`src/rtl/led_sequencer.sv`:
```
// LED count sequencer: steps count up, down or ping-pong on a go rising edge, paced by a clock-enable divider.
// Optional hold input enabled by defining LEDSEQ_PAUSE_EN.
module led_sequencer #(
   parameter int unsigned WIDTH     = 4,
   parameter int unsigned MAX_COUNT = (1 << WIDTH) - 1,
   parameter int unsigned TICK_DIV  = 1500000,
   parameter int unsigned LOOPS     = 1
) (
   input  logic             clk,
   input  logic             rst,
   input  logic             go,
   input  logic             abort,
   input  logic [1:0]       mode,
`ifdef LEDSEQ_PAUSE_EN
   input  logic             pause,
`endif
   output logic [WIDTH-1:0] count,
   output logic             busy,
   output logic             done
);

   localparam int unsigned DIV_W  = (TICK_DIV > 1) ? $clog2(TICK_DIV) : 1;
   localparam int unsigned LOOP_W = (LOOPS > 1) ? $clog2(LOOPS) : 1;
   localparam logic [WIDTH-1:0]  MAX_C     = WIDTH'(MAX_COUNT);
   localparam logic [DIV_W-1:0]  DIV_LAST  = DIV_W'(TICK_DIV - 1);
   localparam logic [LOOP_W-1:0] LOOP_LAST = LOOP_W'(LOOPS - 1);
   localparam logic [1:0]        MODE_DOWN = 2'b01;
   localparam logic [1:0]        MODE_PP   = 2'b10;

   typedef enum logic {IDLE, RUN} state_t;

   state_t            state;
   logic              go_q;
   logic [1:0]        mode_q;
   logic              dir_down;
   logic [DIV_W-1:0]  div;
   logic [LOOP_W-1:0] loop_cnt;

   logic              hold;
   logic              start;
   logic              tick;
   logic              seq_end;
   logic              step_dir_down;
   logic [WIDTH-1:0]  step_count;

`ifdef LEDSEQ_PAUSE_EN
   assign hold = pause;
`else
   assign hold = 1'b0;
`endif

   // abort in the same cycle as a go edge suppresses the start
   assign start = (state == IDLE) && go && !go_q && !abort;
   assign tick  = (state == RUN) && !hold && (div == DIV_LAST);

   function automatic logic [WIDTH-1:0] start_of(input logic [1:0] m);
      return (m == MODE_DOWN) ? MAX_C : '0;
   endfunction

   // Next value on a tick, or end-of-sequence flag when the current pass is complete
   always_comb begin
      seq_end       = 1'b0;
      step_count    = count;
      step_dir_down = dir_down;
      case (mode_q)
         MODE_DOWN: begin
            if (count != '0) step_count = count - WIDTH'(1);
            else             seq_end    = 1'b1;
         end
         MODE_PP: begin
            if (!dir_down) begin
               step_count = count + WIDTH'(1);
               if (step_count == MAX_C) step_dir_down = 1'b1;
            end else if (count != '0) begin
               step_count = count - WIDTH'(1);
            end else begin
               seq_end = 1'b1;
            end
         end
         default: begin
            if (count < MAX_C) step_count = count + WIDTH'(1);
            else               seq_end    = 1'b1;
         end
      endcase
   end

   always_ff @(posedge clk or posedge rst) begin
      if (rst) begin
         state    <= IDLE;
         go_q     <= 1'b0;
         mode_q   <= 2'b00;
         dir_down <= 1'b0;
         div      <= '0;
         loop_cnt <= '0;
         count    <= '0;
         busy     <= 1'b0;
         done     <= 1'b0;
      end else begin
         go_q <= go;
         done <= 1'b0;
         case (state)
            IDLE: begin
               div <= '0;
               if (start) begin
                  state    <= RUN;
                  busy     <= 1'b1;
                  mode_q   <= mode;
                  count    <= start_of(mode);
                  loop_cnt <= '0;
                  dir_down <= 1'b0;
               end
            end
            RUN: begin
               if (abort) begin
                  state <= IDLE;
                  busy  <= 1'b0;
                  count <= '0;
                  div   <= '0;
               end else if (tick) begin
                  div <= '0;
                  if (!seq_end) begin
                     count    <= step_count;
                     dir_down <= step_dir_down;
                  end else if (loop_cnt == LOOP_LAST) begin
                     state <= IDLE;
                     busy  <= 1'b0;
                     count <= '0;
                     done  <= 1'b1;
                  end else begin
                     loop_cnt <= loop_cnt + LOOP_W'(1);
                     count    <= start_of(mode_q);
                     dir_down <= 1'b0;
                  end
               end else if (!hold) begin
                  div <= div + DIV_W'(1);
               end
            end
            default: state <= IDLE;
         endcase
      end
   end

endmodule

```
`config.mk`:
```
export PLATFORM = ihp-sg13g2
export DESIGN_NAME = led_sequencer
export DESIGN_NICKNAME = d
export VERILOG_FILES = /design/src/rtl/led_sequencer.sv
export SDC_FILE = /design/constraint.sdc
export NUM_CORES = 1
export LEC_CHECK = 0
export BUFFER_PORTS_ARGS = -buffer_cell sg13g2_buf_2
export CELL_PAD_IN_SITES_DETAIL_PLACEMENT = 1
export CELL_PAD_IN_SITES_GLOBAL_PLACEMENT = 1
export CORE_MARGIN = 30
export CORE_UTILIZATION = 30
export DETAILED_ROUTE_END_ITERATION = 12
export PLACE_DENSITY = 0.58
export REMOVE_ABC_BUFFERS = 1
export SKIP_LAST_GASP = 1
export SYNTH_ARGS = -nofsm -noshare
export SYNTH_HDL_FRONTEND = slang
export SYNTH_SLANG_ARGS = --single-unit
```
`constraint.sdc`:
```
create_clock -name clk -period 1.1 [get_ports clk]
set_input_delay 0.22 -clock clk [delete_from_list [all_inputs] [get_ports clk]]
set_output_delay 0.22 -clock clk [all_outputs]
set_load 0.005 [all_outputs]
```
`ihp-sg13g2_excerpts/config.mk`:
```
# Some lines of ihp-sg13g2/config.mk
# The design's config.mk overrides what is set with ?=.
export DONT_USE_CELLS += \
sg13g2_lgcp_1 \
sg13g2_sighold \
sg13g2_slgcp_1 \
sg13g2_dfrbp_2
export IO_PLACER_V ?= Metal2
export IO_PLACER_H ?= Metal3
export MIN_ROUTING_LAYER    ?= Metal2
export MAX_ROUTING_LAYER    ?= Metal5
```
`ihp-sg13g2_excerpts/tech.lef`:
```
# Some lines of ihp-sg13g2/lef/sg13g2_tech.lef
LAYER Metal1
  TYPE ROUTING ;
  DIRECTION HORIZONTAL ;
  PITCH 0.42 ;
  WIDTH 0.16 ;
END Metal1
LAYER Metal2
  TYPE ROUTING ;
  DIRECTION VERTICAL ;
  PITCH 0.48 ;
  WIDTH 0.20 ;
END Metal2
LAYER Metal3
  TYPE ROUTING ;
  DIRECTION HORIZONTAL ;
  PITCH 0.42 ;
  WIDTH 0.20 ;
END Metal3
LAYER Metal4
  TYPE ROUTING ;
  DIRECTION VERTICAL ;
  PITCH 0.48 ;
  WIDTH 0.20 ;
END Metal4
LAYER Metal5
  TYPE ROUTING ;
  DIRECTION HORIZONTAL ;
  PITCH 0.42 ;
  WIDTH 0.20 ;
END Metal5
# Some lines of ihp-sg13g2/lef/sg13g2_stdcell.lef
SITE CoreSite
  CLASS CORE ;
  SIZE 0.48 BY 3.78 ;
END CoreSite
```
`ihp-sg13g2_excerpts/setRC.tcl`:
```
# Some lines of ihp-sg13g2/setRC.tcl
# kohm/um and pF/um, for estimates until the routed wires are extracted.
set_layer_rc -layer Metal2 -resistance 2.53519E-03 -capacitance 1.69121E-04
set_layer_rc -layer Metal3 -resistance 1.54329E-03 -capacitance 1.82832E-04
set_layer_rc -layer Metal4 -resistance 6.31424E-04 -capacitance 1.66454E-04
set_layer_rc -layer Metal5 -resistance 6.84051E-04 -capacitance 8.57431E-05
set_wire_rc -signal -resistance 2.07259E-03 -capacitance 1.73072E-04
set_wire_rc -clock -resistance 2.48603E-03 -capacitance 1.44812E-04
```
`ihp-sg13g2_excerpts/cells.lib`:
```
/* An excerpt, not the whole library; the values are those that the flow read. It holds, for a
   selection of cell families, the type with the most total area after synthesis (run 1). It also
   covers part of the worst setup path after layout (run 1). Some of that path's arcs have their
   delay table, with only the index points near the path's slews and loads. Where several tables fit
   an arc's edges, the slowest sets its delay; tables that set no delay on this path are left out.
   Other cells, attributes and tables are omitted. */
/* ihp-sg13g2/lib/sg13g2_stdcell_typ_1p20V_25C.lib */
library (sg13g2_stdcell_typ_1p20V_25C) {
  delay_model : table_lookup;
  capacitive_load_unit (1,pf);
  leakage_power_unit : "1pW";
  time_unit : "1ns";
  voltage_unit : "1V";
  nom_temperature : 25;
  nom_voltage : 1.2;
  operating_conditions (sg13g2_stdcell_typ_1p20V_25C) {
    process : 1;
    temperature : 25;
    voltage : 1.2;
  }
  lu_table_template (TIMING_DELAY_7x7ds1) {
    variable_1 : input_net_transition;
    variable_2 : total_output_net_capacitance;
  }
  cell (sg13g2_a22oi_1) {
    area : 10.8486;
    pin (Y) {
      direction : "output";
      function : "!((A1*A2)+(B1*B2))";
      max_capacitance : 0.3;
      timing () {
        related_pin : "A1";
        timing_sense : negative_unate;
        timing_type : combinational;
        when : "(A2 * B1)";
        cell_rise (TIMING_DELAY_7x7ds1) {
          index_1 ("0.0186, 0.0966, 0.174");
          index_2 ("0.001, 0.0234");
          values ( \
            "0.0540753, 0.18555", \
            "0.082028, 0.218856", \
            "0.0986505, 0.246579" \
          );
        }
      }
    }
    pin (A1) {
      direction : "input";
      capacitance : 0.00310361;
      rise_capacitance : 0.00308057;
      fall_capacitance : 0.00312665;
    }
    pin (A2) {
      direction : "input";
      capacitance : 0.00309569;
      rise_capacitance : 0.00314706;
      fall_capacitance : 0.00304433;
    }
    pin (B1) {
      direction : "input";
      capacitance : 0.00303787;
      rise_capacitance : 0.00317505;
      fall_capacitance : 0.0029007;
    }
    pin (B2) {
      direction : "input";
      capacitance : 0.00301539;
      rise_capacitance : 0.00307879;
      fall_capacitance : 0.002952;
    }
  }
  cell (sg13g2_buf_2) {
    area : 9.072;
    pin (X) {
      direction : "output";
      function : "A";
      max_capacitance : 0.6;
      timing () {
        related_pin : "A";
        timing_sense : positive_unate;
        timing_type : combinational;
        cell_rise (TIMING_DELAY_7x7ds1) {
          index_1 ("0.0966, 0.174");
          index_2 ("0.001, 0.0468, 0.078");
          values ( \
            "0.0935084, 0.164723, 0.20844", \
            "0.117733, 0.190429, 0.234213" \
          );
        }
      }
    }
    pin (A) {
      direction : "input";
      capacitance : 0.00261926;
      rise_capacitance : 0.002663;
      fall_capacitance : 0.00257552;
    }
  }
  cell (sg13g2_dfrbpq_1) {
    area : 48.9888;
    cell_leakage_power : 510.516;
    pin (Q) {
      direction : "output";
      function : "IQ";
      max_capacitance : 0.3;
    }
    pin (CLK) {
      direction : "input";
      capacitance : 0.00276968;
      rise_capacitance : 0.00296935;
      fall_capacitance : 0.00253673;
    }
    pin (D) {
      direction : "input";
      capacitance : 0.00141962;
      rise_capacitance : 0.00140953;
      fall_capacitance : 0.00142972;
    }
    pin (RESET_B) {
      direction : "input";
      capacitance : 0.00508666;
      rise_capacitance : 0.00509659;
      fall_capacitance : 0.00507838;
    }
    ff (IQ,IQN) {
      clear : "RESET_B'";
      clocked_on : "CLK";
      next_state : "D";
    }
  }
  cell (sg13g2_dfrbpq_2) {
    area : 50.8032;
    pin (Q) {
      direction : "output";
      function : "IQ";
      max_capacitance : 0.6;
      timing () {
        related_pin : "CLK";
        timing_sense : non_unate;
        timing_type : rising_edge;
        cell_fall (TIMING_DELAY_7x7ds1) {
          index_1 ("0.0186, 0.0966");
          index_2 ("0.001, 0.0468");
          values ( \
            "0.166796, 0.229169", \
            "0.204373, 0.266674" \
          );
        }
      }
    }
    pin (CLK) {
      direction : "input";
      capacitance : 0.00277906;
      rise_capacitance : 0.00297907;
      fall_capacitance : 0.00254571;
    }
    pin (D) {
      direction : "input";
      capacitance : 0.00142328;
      rise_capacitance : 0.00141333;
      fall_capacitance : 0.00143324;
    }
    pin (RESET_B) {
      direction : "input";
      capacitance : 0.00513072;
      rise_capacitance : 0.00514108;
      fall_capacitance : 0.00512209;
    }
    ff (IQ,IQN) {
      clear : "RESET_B'";
      clocked_on : "CLK";
      next_state : "D";
    }
  }
  cell (sg13g2_nand4_1) {
    area : 10.8864;
    pin (Y) {
      direction : "output";
      function : "!(A*B*C*D)";
      max_capacitance : 0.3;
      timing () {
        related_pin : "B";
        timing_sense : negative_unate;
        timing_type : combinational;
        cell_fall (TIMING_DELAY_7x7ds1) {
          index_1 ("0.0186, 0.0966");
          index_2 ("0.001, 0.0234");
          values ( \
            "0.0712232, 0.249198", \
            "0.0971045, 0.281225" \
          );
        }
      }
    }
    pin (A) {
      direction : "input";
      capacitance : 0.00287103;
      rise_capacitance : 0.00290247;
      fall_capacitance : 0.00283958;
    }
    pin (B) {
      direction : "input";
      capacitance : 0.00301034;
      rise_capacitance : 0.00310698;
      fall_capacitance : 0.00291369;
    }
    pin (C) {
      direction : "input";
      capacitance : 0.00302907;
      rise_capacitance : 0.00313842;
      fall_capacitance : 0.00291972;
    }
    pin (D) {
      direction : "input";
      capacitance : 0.00299934;
      rise_capacitance : 0.00312127;
      fall_capacitance : 0.00287742;
    }
  }
  cell (sg13g2_nor2_1) {
    area : 7.2576;
    cell_leakage_power : 82.9235;
    pin (Y) {
      direction : "output";
      function : "!(A+B)";
      max_capacitance : 0.3;
    }
    pin (A) {
      direction : "input";
      capacitance : 0.00304068;
      rise_capacitance : 0.00301218;
      fall_capacitance : 0.00306918;
    }
    pin (B) {
      direction : "input";
      capacitance : 0.00291906;
      rise_capacitance : 0.00299277;
      fall_capacitance : 0.00284534;
    }
  }
  cell (sg13g2_nor3_2) {
    area : 16.3296;
    pin (Y) {
      direction : "output";
      function : "!(A+B+C)";
      max_capacitance : 0.6;
      timing () {
        related_pin : "A";
        timing_sense : negative_unate;
        timing_type : combinational;
        cell_rise (TIMING_DELAY_7x7ds1) {
          index_1 ("0.0186, 0.0966, 0.174");
          index_2 ("0.001, 0.0468");
          values ( \
            "0.0698204, 0.274513", \
            "0.0948904, 0.301871", \
            "0.109775, 0.323608" \
          );
        }
      }
    }
    pin (A) {
      direction : "input";
      capacitance : 0.00575969;
      rise_capacitance : 0.00569391;
      fall_capacitance : 0.00582547;
    }
    pin (B) {
      direction : "input";
      capacitance : 0.0057518;
      rise_capacitance : 0.00575015;
      fall_capacitance : 0.00575344;
    }
    pin (C) {
      direction : "input";
      capacitance : 0.00557185;
      rise_capacitance : 0.00574315;
      fall_capacitance : 0.00540054;
    }
  }
  cell (sg13g2_nor4_2) {
    area : 21.7728;
    pin (Y) {
      direction : "output";
      function : "!(A+B+C+D)";
      max_capacitance : 0.6;
      timing () {
        related_pin : "C";
        timing_sense : negative_unate;
        timing_type : combinational;
        cell_rise (TIMING_DELAY_7x7ds1) {
          index_1 ("0.0186, 0.0966, 0.174");
          index_2 ("0.001, 0.0468");
          values ( \
            "0.0914896, 0.366506", \
            "0.115165, 0.392629", \
            "0.13108, 0.416917" \
          );
        }
      }
    }
    pin (A) {
      direction : "input";
      capacitance : 0.00575888;
      rise_capacitance : 0.00569235;
      fall_capacitance : 0.0058254;
    }
    pin (B) {
      direction : "input";
      capacitance : 0.00571716;
      rise_capacitance : 0.00569981;
      fall_capacitance : 0.0057345;
    }
    pin (C) {
      direction : "input";
      capacitance : 0.00567206;
      rise_capacitance : 0.00570015;
      fall_capacitance : 0.00564397;
    }
    pin (D) {
      direction : "input";
      capacitance : 0.00553397;
      rise_capacitance : 0.00571868;
      fall_capacitance : 0.00534926;
    }
  }
  cell (sg13g2_o21ai_1) {
    area : 9.072;
    pin (Y) {
      direction : "output";
      function : "!((A1+A2)*B1)";
      max_capacitance : 0.3;
      timing () {
        related_pin : "A1";
        timing_sense : negative_unate;
        timing_type : combinational;
        cell_fall (TIMING_DELAY_7x7ds1) {
          index_1 ("0.0186, 0.0966");
          index_2 ("0.001, 0.0234");
          values ( \
            "0.0463427, 0.141384", \
            "0.0732122, 0.176555" \
          );
        }
      }
    }
    pin (A1) {
      direction : "input";
      capacitance : 0.00337155;
      rise_capacitance : 0.00346418;
      fall_capacitance : 0.00327892;
    }
    pin (A2) {
      direction : "input";
      capacitance : 0.0033406;
      rise_capacitance : 0.00352754;
      fall_capacitance : 0.00315366;
    }
    pin (B1) {
      direction : "input";
      capacitance : 0.00320963;
      rise_capacitance : 0.00329962;
      fall_capacitance : 0.00311964;
    }
  }
  cell (sg13g2_xor2_1) {
    area : 14.5152;
    cell_leakage_power : 184.817;
    pin (X) {
      direction : "output";
      function : "(A^B)";
      max_capacitance : 0.3;
    }
    pin (A) {
      direction : "input";
      capacitance : 0.00574527;
      rise_capacitance : 0.00581365;
      fall_capacitance : 0.00567688;
    }
    pin (B) {
      direction : "input";
      capacitance : 0.00513561;
      rise_capacitance : 0.00521677;
      fall_capacitance : 0.00505445;
    }
  }
}
```
# Yosys cells after proc, flatten, opt, wreduce, memory -nomap -nowiden
# Index checks and enable logic that the tools add are counted.
# classes
reduce_logical	12
n_eq_ne	15
n_addsub	4
bitwise	1
magnitude_cmp	1
muxes	50
# ops
op	count
21-bit 2-to-1 mux	2
21-bit one-hot mux with 2 select lines	1
4-bit 2-to-1 mux	10
1-bit 2-to-1 mux	30
21-bit by 1-bit adder with 21-bit output, second input constant	1
21-bit == test, second input constant	1
4-bit one-hot mux with 2 select lines	2
1-bit one-hot mux with 2 select lines	5
4-bit AND reduction	2
3-bit by 2-bit != test with 1-bit output, second input constant	2
3-bit != test, second input constant	2
6-bit by 2-bit != test with 1-bit output, second input constant	1
5-bit AND reduction	1
4-bit by 1-bit adder with 4-bit output, second input constant	1
2-bit by 1-bit == test with 1-bit output, second input constant	2
4-bit == test, second input constant	1
1-bit logical AND	4
4-bit less-than comparator, second input constant	1
2-bit by 1-bit != test with 1-bit output, second input constant	2
2-bit != test, second input constant	2
4-bit nonzero test	1
4-bit by 1-bit subtractor with 4-bit output, second input constant	1
3-bit by 1-bit != test with 1-bit output, second input constant	1
3-bit AND reduction	1
5 further kinds	6
# totals
register_bits	33
inputBits	6

# Depth between registers and ports, before layout
# Gate-level depths: netlist (run 1).
# logic_depth
depth_word	9
depth_mapped	6
mapped_depth_nobuf	5

# Worst setup path before layout (run 1)
# No wires, ideal clock.
# synth_timing
path_kind	register to register
start	register div[0]
end	register div[16]
n_path_buf	0
setup_slack_ns	0.024
arrival_time_ns	0.953
stages_incl_launch_ff	6
cell_sequence	dfrbpq_1 nand4_1 nor4_2 nand3_1 xor2_1 nor2_1
# synth_between
elab_chain_cells	5
elab_cells_between_ends	6
# synth_rtl
item	line	source
start, declared	36	logic [DIV_W-1:0] div;
start signal, assigned	135	div <= div + DIV_W'(1);
parallel branches: the longest is 2 deep, another holds 21-bit by 1-bit adder with 21-bit output	-	
21-bit 2-to-1 mux *	119	end else if (tick) begin
21-bit 2-to-1 mux *	114	if (abort) begin
21-bit one-hot mux with 2 select lines *	101	case (state)
# Every way passes the cells marked *.
# A chain may end at the register's enable or synchronous reset.

# Worst setup path in the final report (run 1)
# layout_timing
start	register div[10]
end	register count[3]
# layout_between
elab_chain_cells	4
# layout_rtl
item	line	source
21-bit == test	54	assign tick = (state == RUN) && !hold && (div == DIV_LAST);
1-bit logical AND	54	
3-bit by 2-bit != test with 1-bit output (no source line)	-	
3-bit AND reduction (no source line)	-	
end signal, assigned	108	count <= start_of(mode);
end signal, assigned	122	count <= step_count;
end signal, assigned	131	count <= start_of(mode_q);
end, declared	17	output logic [WIDTH-1:0] count,
# Every way passes these cells.

# Use of the excerpt's cells after synthesis (run 1)
# synth_cell_usage
lib_cell	count	area_um2
dfrbpq_1	32	1567.6
nor2_1	27	196.0
xor2_1	11	159.7
nand4_1	7	76.2
o21ai_1	5	45.4
nor3_2	2	32.7
a22oi_1	3	32.5
nor4_2	1	21.8
other types (21)	93	929.0
total	181	3060.8

# Worst setup path after layout (run 1), arc by arc
# Extracted parasitics: loads include the wires, and delays are computed at the effective capacitance, not at the whole load.
# layout_path_start
path_kind	register to register
launch_clock_arrival_ns	0.2146
# layout_path_arcs
lib_cell	arc	edges	input_wire_delay_ns	in_slew_ns	fanout	output_load_pF	cell_delay_ns	t_out_ns
dfrbpq_2	CLK -> Q	rise -> fall	0.0000	0.0373	2	0.0165	0.1968	0.4114
nor3_2	A -> Y	fall -> rise	0.0001	0.0381	1	0.0056	0.0966	0.5081
nand4_1	B -> Y	rise -> fall	0.0001	0.0717	2	0.0060	0.1298	0.6380
buf_2	A -> X	fall -> fall	0.0000	0.1083	2	0.0116	0.1155	0.7536
nor4_2	C -> Y	fall -> rise	0.0001	0.0328	1	0.0050	0.1201	0.8738
buf_2	A -> X	rise -> rise	0.0000	0.1186	3	0.0151	0.1224	0.9962
o21ai_1	A1 -> Y	rise -> fall	0.0002	0.0443	3	0.0125	0.1053	1.1018
a22oi_1	A1 -> Y	fall -> rise	0.0001	0.0902	1	0.0022	0.0870	1.1889
# layout_capture
arrival_time_ns	1.1889
required_time_ns	1.1845
setup_slack_ns	-0.0044

==> results.md, run 1 <==
* Nets@finish at around 250
* Post-route cell area at 3770 sq um
* Max-slew headroom at between 80 and 90%
* First DRT Iteration DRCs at 37
* Count of warnings emitted by yosys at 1
* Post-synthesis area per instance at about 17 sq um
* Area share of the largest cell type after synthesis at between 50% and 60%
* Final routed wire length divided by cell count at about 25 um
* Most common cell in the netlist: sg13g2_dfrbpq_1
* Proportion of layout cells with a drive suffix above 1 at 23.6%
* Final period demand of the worst path at 1100 ps
* Routed via count at approximately 1400
* Num Clock Sinks at 32
* CTS H-Tree Depth at 3
* Global routing usage on Metal3 at about 5.2%
* Clock slew seen by the registers of the worst setup and hold paths at around 40 ps
* Vias in the first global route at around 1600
* Cell Pwr Density at about 700 nW/um^2
* Width of the die at about 160 um
* DRC viols at 0
* Synthesis-to-layout area growth at 23.1%
* Site Rows at 26
* Worst slew pin tran at between 200 and 300 ps
* Crit share post-route at 100%
* Port bufs at 11
* Half-perimeter wire length after detailed placement at 4.68 mm
* List of most frequent post-synthesis cells: 32 x sg13g2_dfrbpq_1, 27 x sg13g2_nor2_1, 14 x sg13g2_nand3_1, 13 x sg13g2_nand2_1, 11 x sg13g2_xor2_1
* Worst EP arrival at around 1200 ps
* Floorplan die area at 25900 sq um
* Filler cell count at around 710
* I/O pin cnt at 12
* Total of max-cap violations at 0
* Element type at the critical path start: register
* Area taken by multi-input logic gates at 1470 sq um
* Post-synthesis sequential area ratio at roughly half
* Number of antenna violations at the first check in global routing at 0
* Overall routing resource usage at roughly 3.3%
* Hold slack at 95.4 ps
* First-pass GRT wire length at around 10 mm
* Violated checks: negative setup slack
* Number of nets with antenna violations after routing at 0
* Number of distinct library cell variants in the gate-level netlist after synthesis at 29
* Sequential cell area in the final layout at about 1600 sq um
* Path type of the worst min-delay path: primary input to register
* Max-fanout violation count at 0
* Reported leakage power at approximately 370 nW
* Metal2 routing resource usage after global routing at under 10%
* Final number of hold-violating endpoints at 0
* # diodes at 0
* Data required time at the worst endpoint at ~1200 ps
* Buffer depth of the longest clock path at 2
* CTS buffer count at 9
* Total count of max-transition violations in the final report at 0
* Overall die height at 161 um
* Maximum clock frequency at a little over 0.9 GHz
* Run status: finished, violations left
* Routing layer with the top usage in global route: Metal2
* Number of detailed-route iterations in the first pass at 4
* Taps Inserted at 0
* DP Worst Slack at -46.0 ps
* Metal4 routing resource usage after global routing at 0%
* Final number of setup-violating endpoints at 3
* RSZ-0062 raised after global routing: true
* Main synth FF type: sg13g2_dfrbpq_1
* Cell Area, Synth at around 3000 sq um
* Skew-Pair Late Insertion Delay at roughly 220 ps
* Gr ovfl total at 0
* Detailed-route wire length at between 6 and 7 mm
* Final core utilization at 38.2%
* Count of state elements after synthesis at 32
* Initial Util at between 30 and 40%
* Maximum number of pins on one net before global-route repair at 9
* Category of the worst setup path capture point: register
* CTS tree: done
* Biggest area consumer among synthesized cells: sg13g2_dfrbpq_1
* Final RePlAce weighted congestion at roughly 0.47
* Largest vdd supply drop at ~5.2 mV
* Detailed-route vias per instance at just under 6
* Cell area reported after detailed placement at roughly 3500 sq um
* Worst clock skew at just over 5 ps
* Final critical-path setup slack at -4.43 ps
* Core outline area at between 9000 and 10000 sq um
* WS Path Type: register to register
* Number of standard cells after synthesis at around 180
* Critical path peak fanout at 3
* Synth top area cells: sg13g2_dfrbpq_1 51%, sg13g2_nor2_1 6.4%, sg13g2_xor2_1 5.2%
* Clk Tree Root Cell: sg13g2_buf_4
state kept, by name, summed over array words and instances (netlist names):
register and count:
dir_down 1, mode_q 2, go_q 1, div 21
busy 1, done 1, count 4, state 1
logic make-up after synthesis:
logic type / synth area share [%]
simple gates: 29.2
flops: 51.2
xor+xnor: 9.48
compound gates: 6.16
buf+inv: 2.73
mux: 1.19
repair_timing:
action | in CTS | in global routing
pin swaps | 11 | 25
hold buffers | 0 | 0
endpoints found under the setup margin | 17 | 20
gates resized for setup | 5 | 18
setup buffers | 4 | 6
path summary, 6_finish.rpt:
path,to,depth (start not counted),slack (ps),from
min reg2reg,dir_down$_DFFE_PP0P_,2,290,dir_down$_DFFE_PP0P_
min in group asynchronous,count[1]$_DFFE_PP0P_,2,350,rst
max reg2reg,count[3]$_DFFE_PP0P_,7,-4,div[10]$_DFF_PP0_
max,count[3]$_DFFE_PP0P_,7,-4,div[10]$_DFF_PP0_
min,go_q$_DFF_PP0_,1,100,go
max in group asynchronous,done$_DFF_PP0_,3,460,rst
power breakdown:
part / internal, mW / total (mW) / switching [mW]
sequential: 1.66 / 1.71 / 0.0484
combinational: 0.143 / 0.316 / 0.173
clock: 0.299 / 0.566 / 0.267
metrics by stage:
| step | std cells | TNS [ps] | total power, mW |
|---|---|---|---|
| after global routing | 246 | -1170 | 2.69 |
| after detailed placement | 227 | -206 | 2.04 |
| final | 246 | -10.9 | 2.59 |
| after floorplan | 177 | 0 | 1.89 |
| after global placement | 227 | -7.43 | 2.03 |
| after CTS | 240 | -5.98 | 2.60 |
layout make-up:
type / instances / share of cell area (%)
repair buffers: 60 / 14.2
inverters: 10 / 1.45
multi-input cells: 135 / 39.0
clock buffers: 9 / 3.47
flip-flops and latches: 32 / 41.9
metal layers:
metal	share of wire, %	vias to the layer above	wire (um)
Metal5	0	-	0
Metal4	0.91	0	55
Metal3	41	10	2500
Metal2	58	649	3510
Metal1	-	789	-
critical path: stages (launching register included):
cell and delay (ps):
sg13g2_dfrbpq_2 200, sg13g2_nor3_2 100, sg13g2_nand4_1 130, sg13g2_buf_2 120, sg13g2_nor4_2 120, sg13g2_buf_2 120, sg13g2_o21ai_1 110, sg13g2_a22oi_1 90
placed cells by master (no fill, tap or decap), types with 7 or more instances in the layout:
cell / n
sg13g2_nand3_1: 14
sg13g2_buf_1: 35
sg13g2_nand2_1: 12
sg13g2_nor2_1: 20
sg13g2_dfrbpq_1: 26
sg13g2_nor2_2: 7
sg13g2_xor2_1: 11
sg13g2_nand4_1: 7
sg13g2_inv_1: 10
sg13g2_xnor2_1: 9
sg13g2_buf_4: 11
sg13g2_buf_2: 20
Note: power is estimated with default switching activity, not from simulation.
==> run 2: changes to the inputs <==
ABC_AREA = 1   (was unset)
CTS_BUF_LIST = sg13g2_buf_8   (was unset)
PLACE_DENSITY = 0.59   (was 0.58)
==> run 2 against run 1 <==
The flow still finishes with violations (negative setup slack). Non-clock buffer count is 23 higher. Area after synthesis is 7.1% lower. Wire length is 5.5% lower. Flip-flop and latch count stayed put. Utilization is 3.1 points higher.
==> results.md, run 2 <==
* Main synth FF type: sg13g2_dfrbpq_1
* Filler cell count at roughly 670
* Most frequent cells in the layout: 63 x sg13g2_buf_1, 32 x sg13g2_dfrbpq_1, 30 x sg13g2_inv_1
* Number of standard cells after synthesis at approximately 190
* Initial Util at between 30% and 40%
* # diodes at 0
* Clock slew seen by the registers of the worst setup and hold paths at 20 ps
* Cells along the critical path: nand3_1 -> nor3_2 -> nand4_1 -> nor3_2 -> nand4_1 -> nor3_2 -> nand3_1 -> nand2b_2 -> nor2b_2
* Core outline area at about 9200 sq um
* Cell area reported after detailed placement at around 3400 sq um
* Final core utilization at roughly two fifths
* CP max stage cell: sg13g2_dfrbpq_1
* Width of the die at between 150 and 200 um
* Count of warnings emitted by yosys at 1
* Kind of cell adding the most delay to the critical path: simple AND/OR/NAND/NOR gates
* Floorplan die area at about 25000 sq um
* Taps Inserted at 0
* Hold slack at 143 ps
* DP Cell Count at between 200 and 300
* Path type of the worst min-delay path: primary input to register
* DP Worst Slack at -341 ps
* Largest stage delay, worst path at 180 ps
* First DRT Iteration DRCs at 40
* Vias in the first global route at approximately 1700
* Final period demand of the worst path at about 1400 ps
* List of most frequent post-synthesis cells: 34 x sg13g2_inv_1, 34 x sg13g2_nor2_1, 32 x sg13g2_dfrbpq_1, 18 x sg13g2_nor3_1, 17 x sg13g2_nand2_1
* Buffer depth of the longest clock path at 2
* Largest registers: div x21, count x4, mode_q x2
* Final RePlAce weighted congestion at approximately 0.47
* I/O pin cnt at 12
* First-pass GRT wire length at 9.66 mm
* Proportion of layout cells with a drive suffix above 1 at between 20% and 30%
* Nets@finish at between 200 and 300
* Number of antenna violations at the first check in global routing at 0
* DRC viols at 0
* Sum of negative setup slack at -4190 ps
* Post-route insts no fill at ~280
* Worst EP arrival at 1460 ps
* Data required time at the worst endpoint at approximately 1200 ps
* Overall routing resource usage at 3.53%
* Detailed-route wire length at 5.73 mm
* Biggest area consumer among synthesized cells: sg13g2_dfrbpq_1
* Number of flip-flops under the largest register name at 21
* Worst clock skew at approximately 3 ps
* Number of nets with antenna violations after routing at 0
* Category of the worst setup path capture point: register
* Maximum clock frequency at 0.711 GHz
* CTS buffer count at 9
* Crit share post-route at 128%
* Final number of hold-violating endpoints at 0
* Site Rows at 25
* Critical path buffer and inverter count at 0
* Half-perimeter wire length after detailed placement at approximately 4.4 mm
* Maximum number of pins on one net before global-route repair at 9
* Final critical-path setup slack at -307 ps
* Most common cell after layout, fill and taps aside: sg13g2_buf_1
* Total count of max-transition violations in the final report at 0
* WS Path Type: register to register
* RSZ-0062 raised after global routing: true
* Most frequent cell on the critical path: sg13g2_nor3_2
* Port bufs at 11
* Synth top area cells: sg13g2_dfrbpq_1 55%, sg13g2_nor2_1 8.7%, sg13g2_inv_1 6.5%
* Detailed-route vias per instance at approximately 5.3
* Largest vdd supply drop at ~5.6 mV
* Final routed wire length divided by cell count at slightly above 20 um
* Run status: finished, violations left
* Cts-stage hold buffer count at 0
* Critical path peak fanout at 4
* CTS tree: done
* Overall die height at between 150 and 200 um
* Total of max-cap violations at 0
* Reported leakage power at ~320 nW
* Number of detailed-route iterations in the first pass at 3
* Max-slew headroom at between 90% and 100%
* Violated checks: negative setup slack
* Worst slew pin tran at between 200 and 250 ps
* Count of state elements after synthesis at 32
* Synthesis-to-layout area growth at 33.2%
* Post-synthesis area per instance at around 15 sq um
* Pwr Total at just under 3 mW
* Max-fanout violation count at 0
* Cell Area, Synth at 2840 sq um
* CTS H-Tree Depth at 3
* Final number of setup-violating endpoints at 23
* Skew-Pair Late Insertion Delay at about 170 ps
* Element type at the critical path start: register
* Area share of the largest cell type after synthesis at between 50% and 60%
* Clk Tree Root Cell: sg13g2_buf_8
* Post-route cell area at 3790 sq um
* Num Clock Sinks at 32
* Number of distinct library cell variants in the gate-level netlist after synthesis at 24
* Cell Pwr Density at approximately 760 nW/um^2
* Post-synthesis sequential area ratio at 55.1%
* Routed via count at around 1500
* Gr ovfl total at 0
* Largest register by flop count: div
## run 2: cell types whose count changed in the layout (fill, tap and decap cells not counted), sizes merged, moves of 4 or more
cell	previous run	this run
a221oi	4	0
and2	5	1
buf	69	92
inv	10	34
nand2	14	18
nand3	14	8
nor2	27	34
nor3	7	22
o21ai	5	9
xnor2	9	1
xor2	11	0
## run 2: metal layers
layer	wire, um	part of all wire (%)	GRT usage (%)	up-vias
Metal2	3150	55	8.34	642
Metal3	2560	45	6.02	6
Metal1	-	-	-	819
Metal4	27	0.47	0	0
Metal5	0	0	0	-
## run 2: cell families (layout without fill, tap and decap cells)
family,count (synthesis),after routing,synth area share (%)
compound gates,22,22,7.52
mux,1,1,0.638
xor+xnor,1,1,0.511
simple gates,96,96,29.4
flops,32,32,55.1
buf+inv,35,126,6.77
## run 2: layout make-up
class,instances,area [sq um],share of cell area (%)
Clock buffer,9,212,5.61
Inverter,34,192,5.08
Timing Repair Buffer,83,650,17.2
Sequential cell,32,1570,41.4
Multi-Input combinational cell,120,1160,30.8
## run 2: repair_timing
item                       in CTS  in global routing
setup buffers                  21                  6
cloned                          0                  0
hold endpoints to repair        0                  0
gates resized for setup         7                 18
setup endpoints to repair      23                 27
pin swaps                       8                 10
## run 2: report_power, final
part	switching (mW)	total [mW]	internal (mW)
clock network	0.313	0.911	0.598
logic	0.165	0.272	0.108
registers	0.0349	1.70	1.67
total	0.512	2.88	2.37
## run 2: path summary, 6_finish.rpt
check	start	to	slack, ps	cells past startpoint
worst max-delay path	div[2]$_DFF_PP0_	div[20]$_DFF_PP0_	-310	9
max in group asynchronous	rst	state$_DFF_PP0_	410	3
min in group asynchronous	rst	count[1]$_DFFE_PP0P_	390	2
worst min-delay path	go	go_q$_DFF_PP0_	140	1
worst max register to register	div[2]$_DFF_PP0_	div[20]$_DFF_PP0_	-310	9
worst min register to register	busy$_DFFE_PP0P_	busy$_DFFE_PP0P_	300	2
==> run 3: changes to the inputs <==
SETUP_SLACK_MARGIN = 0.1   (was unset)
==> run 3 against run 2 <==
Worst hold slack lost 0.89 ps. Combinational power hardly changed. Non-clock buffer count up 12. Cell area rose by 3.6%. Die area is the same. Final cell count grew 4.3%. Clock skew about the same. The flow still finishes with violations (negative setup slack). Sequential power is essentially flat. Fmax shrank 2.0%. Sequential share of layout area decreased by 1.5 points. Critical path type unchanged. Wire length grew 3.3%. Global-route usage unchanged.
==> results.md, run 3 (synthesized netlist as in run 2, its figures left out) <==
* Element type at the critical path start: register
* Final number of setup-violating endpoints at 26
* Cts-stage hold buffer count at 0
* Num Clock Sinks at 32
* RSZ-0062 raised after global routing: true
* Most frequent cell on the critical path: sg13g2_buf_1
* Source of the worst hold timing path: go
* Largest register by flop count: div
* Detailed-route vias per instance at between 5 and 6
* Total count of max-transition violations in the final report at 0
* Pwr Total at ~2.9 mW
* Final core utilization at a little over two fifths
* Gr ovfl total at 0
* Port bufs at 11
* Width of the die at around 160 um
* Most common cell after layout, fill and taps aside: sg13g2_buf_1
* Synthesis-to-layout area growth at 38.0%
* Most frequent cells in the layout: 70 x sg13g2_buf_1, 32 x sg13g2_dfrbpq_1, 29 x sg13g2_inv_1
* Number of detailed-route iterations in the first pass at 4
* Detailed-route wire length at roughly 5.9 mm
* Routed via count at about 1500
* Number of antenna violations at the first check in global routing at 0
* Critical path buffer and inverter count at 13
* Violated checks: negative setup slack
* Final routed wire length divided by cell count at 20.4 um
* Overall die height at 157 um
* CTS tree: done
* Skew-Pair Late Insertion Delay at between 150 and 200 ps
* CTS H-Tree Depth at 3
* WS Path Type: register to register
* Critical Path Start: div[2]$_DFF_PP0_
* I/O pin cnt at 12
* Nets@finish at roughly 300
* Site Rows at 25
* Overall routing resource usage at about 3.5%
* Number of flip-flops under the largest register name at 21
* DRC viols at 0
* Clk Tree Root Cell: sg13g2_buf_8
* Final critical-path setup slack at -336 ps
* Wl on Metal2 at about 3.3 mm
* Proportion of layout cells with a drive suffix above 1 at about 23%
* Max-slew headroom at about nine tenths
* Largest stage delay, worst path at between 150 and 200 ps
* Buffer depth of the longest clock path at 2
* Final period demand of the worst path at 1440 ps
* Cell Pwr Density at ~740 nW/um^2
* Maximum number of pins on one net before global-route repair at 9
* Kind of cell adding the most delay to the critical path: buffers and inverters
* Final number of hold-violating endpoints at 0
* Crit share post-route at 131%
* CP max stage cell: sg13g2_dfrbpq_1
* CTS buffer count at 9
* Run status: finished, violations left
* Number of nets with antenna violations after routing at 0
* Clock slew seen by the registers of the worst setup and hold paths at about 20 ps
* First-pass GRT wire length at about 9.7 mm
* First DRT Iteration DRCs at slightly above 50
* Cells along the critical path: nand3_1 -> buf_1 -> buf_1 -> buf_1 -> buf_2 -> buf_1 -> buf_1 -> buf_1 -> buf_1 -> buf_1 -> buf_1 -> buf_2 -> buf_8 -> nor2_2 -> buf_2 -> nor3_2
* Vias in the first global route at between 1500 and 2000
* Largest vdd supply drop at approximately 4.5 mV
* Worst clock skew at about 3.0 ps
* Maximum clock frequency at between 0.6 and 0.7 GHz
* Path type of the worst min-delay path: primary input to register
* Critical path peak fanout at 2
* Worst EP arrival at about 1500 ps
* Metal3 wire length at ~2.6 mm
* Floorplan die area at 24800 sq um
* Reported leakage power at between 300 and 400 nW
* Metal4 WL at 9 um
* Core outline area at 9160 sq um
* Half-perimeter wire length after detailed placement at 4.43 mm
* Origin of the critical flop-to-flop path: div[2]$_DFF_PP0_
* Initial Util at 31.0%
* Category of the worst setup path capture point: register
* Final RePlAce weighted congestion at 0.475
* DP Worst Slack at -341 ps
* Largest registers: div x21, count x4, mode_q x2
* Taps Inserted at 0
* Data required time at the worst endpoint at ~1200 ps
* Max-fanout violation count at 0
* Total of max-cap violations at 0
* Worst slew pin tran at roughly 230 ps
* Filler cell count at 671
* # diodes at 0
==> run 3: per-stage QoR <==
step                setup TNS, ps  hold WS [ps]  instances  instance area [sq um]
global placement            -3460           298        253                   3360
detailed placement          -5060           300        253                   3360
floorplan                   -2600           252        186                   2840
finish                      -5000           142        290                   3920
global route                -8340           132        290                   3920
CTS                         -4710           132        283                   3750
==> run 3: path summary, 6_finish.rpt <==
kind,end,slack [ps],cells past startpoint
worst max-delay path,div[3]$_DFF_PP0_,-340,16
worst min register to register,busy$_DFFE_PP0P_,300,2
worst min-delay path,go_q$_DFF_PP0_,140,1
max in group asynchronous,state$_DFF_PP0_,410,3
worst max register to register,div[3]$_DFF_PP0_,-340,16
min in group asynchronous,count[1]$_DFFE_PP0P_,390,2
==> run 3: routing by layer <==
metal | share of wire (%) | GRT usage [%]
Metal2 | 56 | 8.34
Metal4 | 0.15 | 0
Metal5 | 0 | 0
Metal3 | 44 | 6.02
==> run 3: area by class of cell <==
class / instances / area, sq um / share of cell area [%]
inverter: 34 / 198 / 5.04
timing repair buffer: 95 / 760 / 19.4
sequential: 32 / 1570 / 39.9
clock buffer: 9 / 212 / 5.41
multi-input combinational: 120 / 1190 / 30.2
==> run 3: power by group <==
part | switching (mW) | total, mW | internal, mW
registers | 0.0350 | 1.70 | 1.67
logic | 0.165 | 0.273 | 0.108
clock network | 0.313 | 0.911 | 0.598
==> run 3: what timing repair did <==
action	CTS	global route
setup endpoints to repair	24	27
pin swaps	8	11
gates resized for setup	8	29
setup buffers	21	7
endpoints found under the hold margin	0	0
